--- src/rtl/rs_alu_scheduler.sv ---
`default_nettype none
// ============================================================================
// rs_alu_scheduler : ALU reservation station, dual-CDB wakeup, lowest-index issue.
// Revision 1.0
// ============================================================================
module rs_alu_scheduler #(
  parameter int DEPTH = 8,
  parameter int ROB_W = 4,
  parameter int OP_W  = 6,
  parameter int XLEN  = 32
) (
  input  logic             clk,
  input  logic             rst,
  input  logic             rdy,
  input  logic             flush,
  input  logic             dispatch_valid,
  input  logic [OP_W-1:0]  dispatch_op,
  input  logic [XLEN-1:0]  dispatch_pc,
  input  logic [XLEN-1:0]  dispatch_imm,
  input  logic [ROB_W-1:0] dispatch_rd_rename,
  input  logic             dispatch_rs1_ready,
  input  logic             dispatch_rs2_ready,
  input  logic [XLEN-1:0]  dispatch_rs1_value,
  input  logic [XLEN-1:0]  dispatch_rs2_value,
  input  logic [ROB_W-1:0] dispatch_rs1_tag,
  input  logic [ROB_W-1:0] dispatch_rs2_tag,
  output logic             rs_full,
  input  logic             cdb0_valid,
  input  logic             cdb1_valid,
  input  logic [ROB_W-1:0] cdb0_tag,
  input  logic [ROB_W-1:0] cdb1_tag,
  input  logic [XLEN-1:0]  cdb0_value,
  input  logic [XLEN-1:0]  cdb1_value,
  output logic             alu_enable,
  output logic [OP_W-1:0]  alu_op,
  output logic [XLEN-1:0]  alu_pc,
  output logic [XLEN-1:0]  alu_imm,
  output logic [XLEN-1:0]  alu_rs1_value,
  output logic [XLEN-1:0]  alu_rs2_value,
  output logic [ROB_W-1:0] alu_rd_rename
);

  localparam int c_IDX_W = $clog2(DEPTH);

  logic [DEPTH-1:0] r_valid;
  logic [DEPTH-1:0] r_rs1_rdy;
  logic [DEPTH-1:0] r_rs2_rdy;
  logic [OP_W-1:0]  r_op      [DEPTH];
  logic [XLEN-1:0]  r_pc      [DEPTH];
  logic [XLEN-1:0]  r_imm     [DEPTH];
  logic [ROB_W-1:0] r_rd      [DEPTH];
  logic [ROB_W-1:0] r_rs1_tag [DEPTH];
  logic [ROB_W-1:0] r_rs2_tag [DEPTH];
  logic [XLEN-1:0]  r_rs1_val [DEPTH];
  logic [XLEN-1:0]  r_rs2_val [DEPTH];

  // {ready, value} after snooping both CDBs; cdb0 wins a double match.
  logic [XLEN:0]    w_nxt1 [DEPTH];
  logic [XLEN:0]    w_nxt2 [DEPTH];
  logic [XLEN:0]    w_dsp1;
  logic [XLEN:0]    w_dsp2;
  logic             w_free_found;
  logic             w_iss_found;
  logic [c_IDX_W-1:0] w_free_idx;
  logic [c_IDX_W-1:0] w_iss_idx;

  function automatic logic [XLEN:0] f_capture(input logic rdy_in,
                                              input logic [ROB_W-1:0] tag,
                                              input logic [XLEN-1:0] val);
    if (rdy_in) return {1'b1, val};
    if (cdb0_valid && (cdb0_tag == tag)) return {1'b1, cdb0_value};
    if (cdb1_valid && (cdb1_tag == tag)) return {1'b1, cdb1_value};
    return {1'b0, val};
  endfunction

  assign rs_full = &r_valid;
  assign w_dsp1  = f_capture(dispatch_rs1_ready, dispatch_rs1_tag, dispatch_rs1_value);
  assign w_dsp2  = f_capture(dispatch_rs2_ready, dispatch_rs2_tag, dispatch_rs2_value);

  always_comb begin
    for (int i = 0; i < DEPTH; i++) begin
      w_nxt1[i] = f_capture(r_rs1_rdy[i], r_rs1_tag[i], r_rs1_val[i]);
      w_nxt2[i] = f_capture(r_rs2_rdy[i], r_rs2_tag[i], r_rs2_val[i]);
    end
  end

  // Descending scan leaves the lowest matching index in each select.
  always_comb begin
    w_free_found = 1'b0;
    w_free_idx   = '0;
    w_iss_found  = 1'b0;
    w_iss_idx    = '0;
    for (int i = DEPTH - 1; i >= 0; i--) begin
      if (!r_valid[i]) begin
        w_free_found = 1'b1;
        w_free_idx   = c_IDX_W'(i);
      end
      if (r_valid[i] && r_rs1_rdy[i] && r_rs2_rdy[i]) begin
        w_iss_found = 1'b1;
        w_iss_idx   = c_IDX_W'(i);
      end
    end
  end

  always_ff @(posedge clk) begin
    if (!rst || flush) begin
      r_valid       <= '0;
      alu_enable    <= 1'b0;
      alu_op        <= '0;
      alu_pc        <= '0;
      alu_imm       <= '0;
      alu_rs1_value <= '0;
      alu_rs2_value <= '0;
      alu_rd_rename <= '0;
    end else if (rdy) begin
      alu_enable <= w_iss_found;
      if (w_iss_found) begin
        alu_op               <= r_op[w_iss_idx];
        alu_pc               <= r_pc[w_iss_idx];
        alu_imm              <= r_imm[w_iss_idx];
        alu_rs1_value        <= r_rs1_val[w_iss_idx];
        alu_rs2_value        <= r_rs2_val[w_iss_idx];
        alu_rd_rename        <= r_rd[w_iss_idx];
        r_valid[w_iss_idx]   <= 1'b0;
      end
      for (int i = 0; i < DEPTH; i++) begin
        if (r_valid[i]) begin
          r_rs1_rdy[i] <= w_nxt1[i][XLEN];
          r_rs1_val[i] <= w_nxt1[i][XLEN-1:0];
          r_rs2_rdy[i] <= w_nxt2[i][XLEN];
          r_rs2_val[i] <= w_nxt2[i][XLEN-1:0];
        end
      end
      // The free slot is invalid pre-edge, so it never collides with issue or wakeup.
      if (dispatch_valid && w_free_found) begin
        r_valid[w_free_idx]   <= 1'b1;
        r_op[w_free_idx]      <= dispatch_op;
        r_pc[w_free_idx]      <= dispatch_pc;
        r_imm[w_free_idx]     <= dispatch_imm;
        r_rd[w_free_idx]      <= dispatch_rd_rename;
        r_rs1_tag[w_free_idx] <= dispatch_rs1_tag;
        r_rs2_tag[w_free_idx] <= dispatch_rs2_tag;
        r_rs1_rdy[w_free_idx] <= w_dsp1[XLEN];
        r_rs1_val[w_free_idx] <= w_dsp1[XLEN-1:0];
        r_rs2_rdy[w_free_idx] <= w_dsp2[XLEN];
        r_rs2_val[w_free_idx] <= w_dsp2[XLEN-1:0];
      end
    end else begin
      alu_enable <= 1'b0;
    end
  end

endmodule
`default_nettype wire

--- config.mk ---
export PLATFORM = ihp-sg13g2
export DESIGN_NAME = rs_alu_scheduler
export DESIGN_NICKNAME = d
export VERILOG_FILES = /design/src/rtl/rs_alu_scheduler.sv
export SDC_FILE = /design/constraint.sdc
export NUM_CORES = 2
export LEC_CHECK = 0
export ABC_CLOCK_PERIOD_IN_PS = 3500
export BUFFER_PORTS_ARGS = -buffer_cell sg13g2_buf_2
export CORE_ASPECT_RATIO = 1.1
export CORE_MARGIN = 20
export CORE_UTILIZATION = 28
export DETAILED_ROUTE_END_ITERATION = 8
export PLACE_DENSITY_LB_ADDON = 0.15
export RECOVER_POWER = 25
export SYNTH_ARGS = -nofsm -noshare
export SYNTH_HDL_FRONTEND = slang
export SYNTH_SLANG_ARGS = --single-unit
--- constraint.sdc ---
create_clock -name clk -period 3.5 [get_ports clk]
set_input_delay 0.35 -clock clk [delete_from_list [all_inputs] [get_ports clk]]
set_output_delay 0.35 -clock clk [all_outputs]
set_load 0.05 [all_outputs]
# Word-level counts from Yosys, hierarchy flattened
# Memory sizes are Yosys's and may differ from the RTL's. A register that Yosys moved wholly into a read port is not among the register bits.
# Index checks and enable logic that the tools add are counted.
# word_totals
reg_bits,25
ram_bits,1168
input_bits,227
output_inout_bits,140
word_cells,462
n_memories,8
# memory_table
memory,depth,word_bits,read_ports,rd_clocked_by_memory_dff,wr,line,text
r_imm,8,32,1,1,1,50,logic [XLEN-1:0] r_imm [DEPTH];
r_pc,8,32,1,1,1,49,logic [XLEN-1:0] r_pc [DEPTH];
r_rs1_val,8,32,9,1,9,54,logic [XLEN-1:0] r_rs1_val [DEPTH];
r_rs2_val,8,32,9,1,9,55,logic [XLEN-1:0] r_rs2_val [DEPTH];
r_op,8,6,1,1,1,48,logic [OP_W-1:0] r_op [DEPTH];
r_rd,8,4,1,1,1,51,logic [ROB_W-1:0] r_rd [DEPTH];
2 more memories,n/a,n/a,n/a,n/a,n/a,n/a,
# op_classes
n_lt_le_gt_ge,4
n_eq_ne,36
muxes,344
bitwise_logic,5
n_reduce_logical,61
# op_table
operator,n
33-bit 2-to-1 mux,108
1-bit 2-to-1 mux,210
4-bit == test,36
1-bit logical AND,55
3-bit 2-to-1 mux,16
8-bit 2-to-1 mux,6
8-bit bitwise mux,2
8-bit AND,1
3-bit by 4-bit less-than comparator with 1-bit output (second input constant),2
8-bit inverter,1
8-bit bitwise OR,1
8-bit AND reduction,1
1-bit demux with 3-bit select,2
3-bit by 1-bit greater-or-equal comparator with 1-bit output (second input constant),2
2-bit AND reduction,2
1-bit inverter,2
2-bit OR reduction,1
1-bit zero test,1
1-bit logical OR,1

# Longest topological paths before layout
# logic_depth
word_depth,21
depth_mapped,13
ltp_nobuf,6

# Worst setup path after synthesis
# Ideal clock, no wire load.
# synth_path
path_kind,input port to flip-flop
start,input cdb0_tag[2]
end,memory r_rs1_val[7][10]
setup_time_ns,0.122
t_arrival_ns,1.489
required_time_ns,3.378
slack_ns,1.890
path_stages,12
n_path_buf,6
cell_sequence,buf_8 > xor2_1 > nor3_2 > buf_2 > a22oi_1 > buf_4 > buf_8 > buf_8 > or4_1 > buf_4 > and2_1 > mux2_1
# synth_rtl
element,line,text
from (decl),30,"input logic [ROB_W-1:0] cdb0_tag,"
to (decl),54,

==> results.tsv <==
metric	value	unit
synth.avg_cell_area	17.54	um2
yosys-top-cells-count	1331 x dfrbpq_1, 1061 x mux2_1, 723 x o21ai_1	
numCtsBuffers	216	
start_kind	input pin	
fp.dieW	724.6	um
p_per_area	232.4	nW/um2
drc_errors	0	
track_usage	0.1048	
finalCritPeriodShare	0.9188	
dp_hpwl	382.8	mm
grt_max_degree	17	
wl	482.9	mm
setup_violations	0	
drt_iter0_drc	4485	
viasPerCell	6.566	
ys.flop_type	dfrbpq_1	
critical_path_peak_fanout	8	
synth-simple-area-share	0.1492	
coreArea	511900	um2
tapCellCount	0	
clkTransAtPathRegs	0.03	ns
cpPeakStageDelay	0.77	ns
place_congestion	0.5208	
fin_setup_tns	0	ns
hp-class	input pin to register	
cts_tree	done	
multi_input_area	62480	um2
htreeDepth	5	
ir_worst_vdd	0.009067	V
rsz0062_at_grt	false	
cts_setup_buffers	0	
yosys_register_bits	1331	
drv_fanout	4	
grt_pass1_vias	69500	
finalClockSkew	0.02024	ns
critPathKind	input pin to register	
ff_latch_area	65200	um2
status	finished, violations left	
power.leakage	22.47	uW
crit_chain	buf_1 > buf_1 > buf_1 > xor2_1 > nor3_1 > a22oi_1 > nor3_1 > buf_8 > buf_1 > buf_1 > nand3b_1 > nand3_1	
die_y	793.0	um
design.portCount	367	
slew_headroom	0.5290	
muxShareOfSynthArea	0.1334	
use_metal3	0.1809	
power	38190	uW
synth_area	144300	um2
synth_warnings	1	
drtPass1Iterations	5	
rows	198	
yosysMostFrequentCell	dfrbpq_1	
clkSinkCount	1331	
synth_cells	8227	
failed_checks	max-fanout violations	
synth.top_cell.area_share	0.4518	
synth_cell_types	40	
dieArea	574600	um2
ys_seq_area_frac	0.4518	
ant_nets	0	
finalNetCount	10570	
critPathRequiredTime	3.83	ns
fill_cells	33770	
vias	68020	
root_buffer	buf_16	
metal2_usage	0.2365	
grt_pass1_wl	658.5	mm
overflow	0	
worst_path_max_delay_cell	nor3_1	
synth_comb_area_leader	simple AND/OR/NAND/NOR gates	
worst_slew_pin_slew	1.181	ns
antenna_found_initial	27	
busiest_layer	Metal2	
final_layout_size_suffix_gt1_frac	0.06902	
grtUsagemetal4	0.005337	
syn2layout_area_growth	13.82	%
wl_per_cell	46.61	um
clk_path_buf_depth	4	
final_hold_viol_count	0	
synth-compound-area-share	0.1365	
cpMostUsedCell	buf_1	
initial_core_util	0.2820	
critPathCaptureType	register	
report.final.slew_viol_count	0	
fmax	0.3110	GHz
min_period	3.216	ns
worstPathArrival	3.54	ns
synthTopCellsByArea	dfrbpq_1 45%, mux2_1 13%, o21ai_1 4.5%	
portBuffers	366	
yosysTopAreaCell	dfrbpq_1	
synth-xor-area-share	0.01418	
cap_violations	0	
insertion_delay	0.46	ns
[per-layer routing]
| metal | vias to the layer above | wire length [um] |
|---|---|---|
| Metal1 | 33090 | - |
| Metal2 | 32580 | 231600 |
| Metal3 | 2261 | 227500 |
| Metal4 | 89 | 21880 |
| Metal5 | - | 1880 |
[timing repair]
action / CTS / global route
gates resized for setup: 0 / 0
hold buffers: 77 / 2
endpoints found under the hold margin: 468 / 5
setup endpoints to repair: 0 / 0
[path summary, 6_finish.rpt]
| path | slack (ns) | cells after the start | to | startpoint |
|---|---|---|---|---|
| min | 0.22 | 3 | r_rs1_val[1][6] | cdb0_value[6] |
| min reg2reg | 0.30 | 2 | alu_imm[27] | alu_imm[27] |
| max | 0.28 | 12 | r_rs1_val[5][20] | cdb0_tag[3] |
| max reg2reg | 0.36 | 8 | r_rs1_val[7][6] | r_valid[0] |
[placed cells by master, fill, tap and decap left out, types with 28 or more instances in the layout]
cell and n:
buf_16 226, mux2_1 1061, nand2_1 465, nand3_1 666
nand2b_1 51, dlygate4sd3_1 79, dfrbpq_1 1331, and4_1 39
and2_1 89, buf_4 35, nand4_1 76, nor4_1 29
buf_8 29, a21o_1 107, nand3b_1 67, buf_2 354
inv_1 401, nor2b_1 40, or3_1 28, a221oi_1 344
xor2_1 120, or4_1 34, buf_1 1203, tiehi 1331
nor2_1 219, a22oi_1 295, nor3_1 159, nor3_2 36
or2_1 81, o21ai_1 723, and3_1 180, a21oi_1 392
[cells by family (layout without fill, tap and decap cells)]
kind of cell / after synthesis / in the layout
mux: 1061 / 1061
other cells: 1 / 1345
xor+xnor: 141 / 141
buf+inv: 1540 / 2328
simple gates: 2290 / 2290
compound gates: 1863 / 1863
flops: 1331 / 1331
[state kept, by name, summed over array words and instances, names as in the netlist]
name           flops
alu_pc            32
alu_imm           32
r_op              48
alu_rs2_value     32
r_rd              32
r_rs2_val        256
r_pc             256
r_rs1_val        256
alu_rs1_value     32
r_valid            8
r_rs1_rdy          8
r_rs1_tag         32
r_imm            256
alu_enable         1
r_rs2_rdy          8
alu_rd_rename      4
alu_op             6
r_rs2_tag         32
[where the power goes]
group / switching (uW) / internal [uW]
sequential: 200 / 21200
clock: 5190 / 9320
combinational: 1500 / 779
total: 6900 / 31300
[stage by stage]
step	std cells	cell area [um2]	util	setup WS, ns	hold WS (ns)
CTS	10340	164600	0.3215	0.5720	0.0005301
global route	10350	164200	0.3208	0.2038	0.01931
global placement	10040	153200	0.2992	0.4380	0.2880
floorplan	9557	154000	-	1.890	0.2737
finish	10360	164300	0.3209	0.2842	0.2168
detailed placement	10040	153200	0.2992	0.3486	0.2906
[final cells by class]
cell class,count,area share
antenna,14,0.0004638
clock buffer,224,0.06185
inverter,402,0.01335
multi-input combinational,5355,0.3803
sequential,1331,0.3969
tie,1331,0.05880
timing repair buffer,1702,0.08835
[worst max-delay path: cells and delay by family]
| kind | cells | cell delay [ns] |
|---|---|---|
| buffers and inverters | 6 | 1.56 |
| AND/OR/NAND/NOR | 4 | 1.22 |
| AO/OA/AOI/OAI | 1 | 0.27 |
| XOR/XNOR | 1 | 0.13 |
Note: power is estimated with default switching activity, not from simulation.
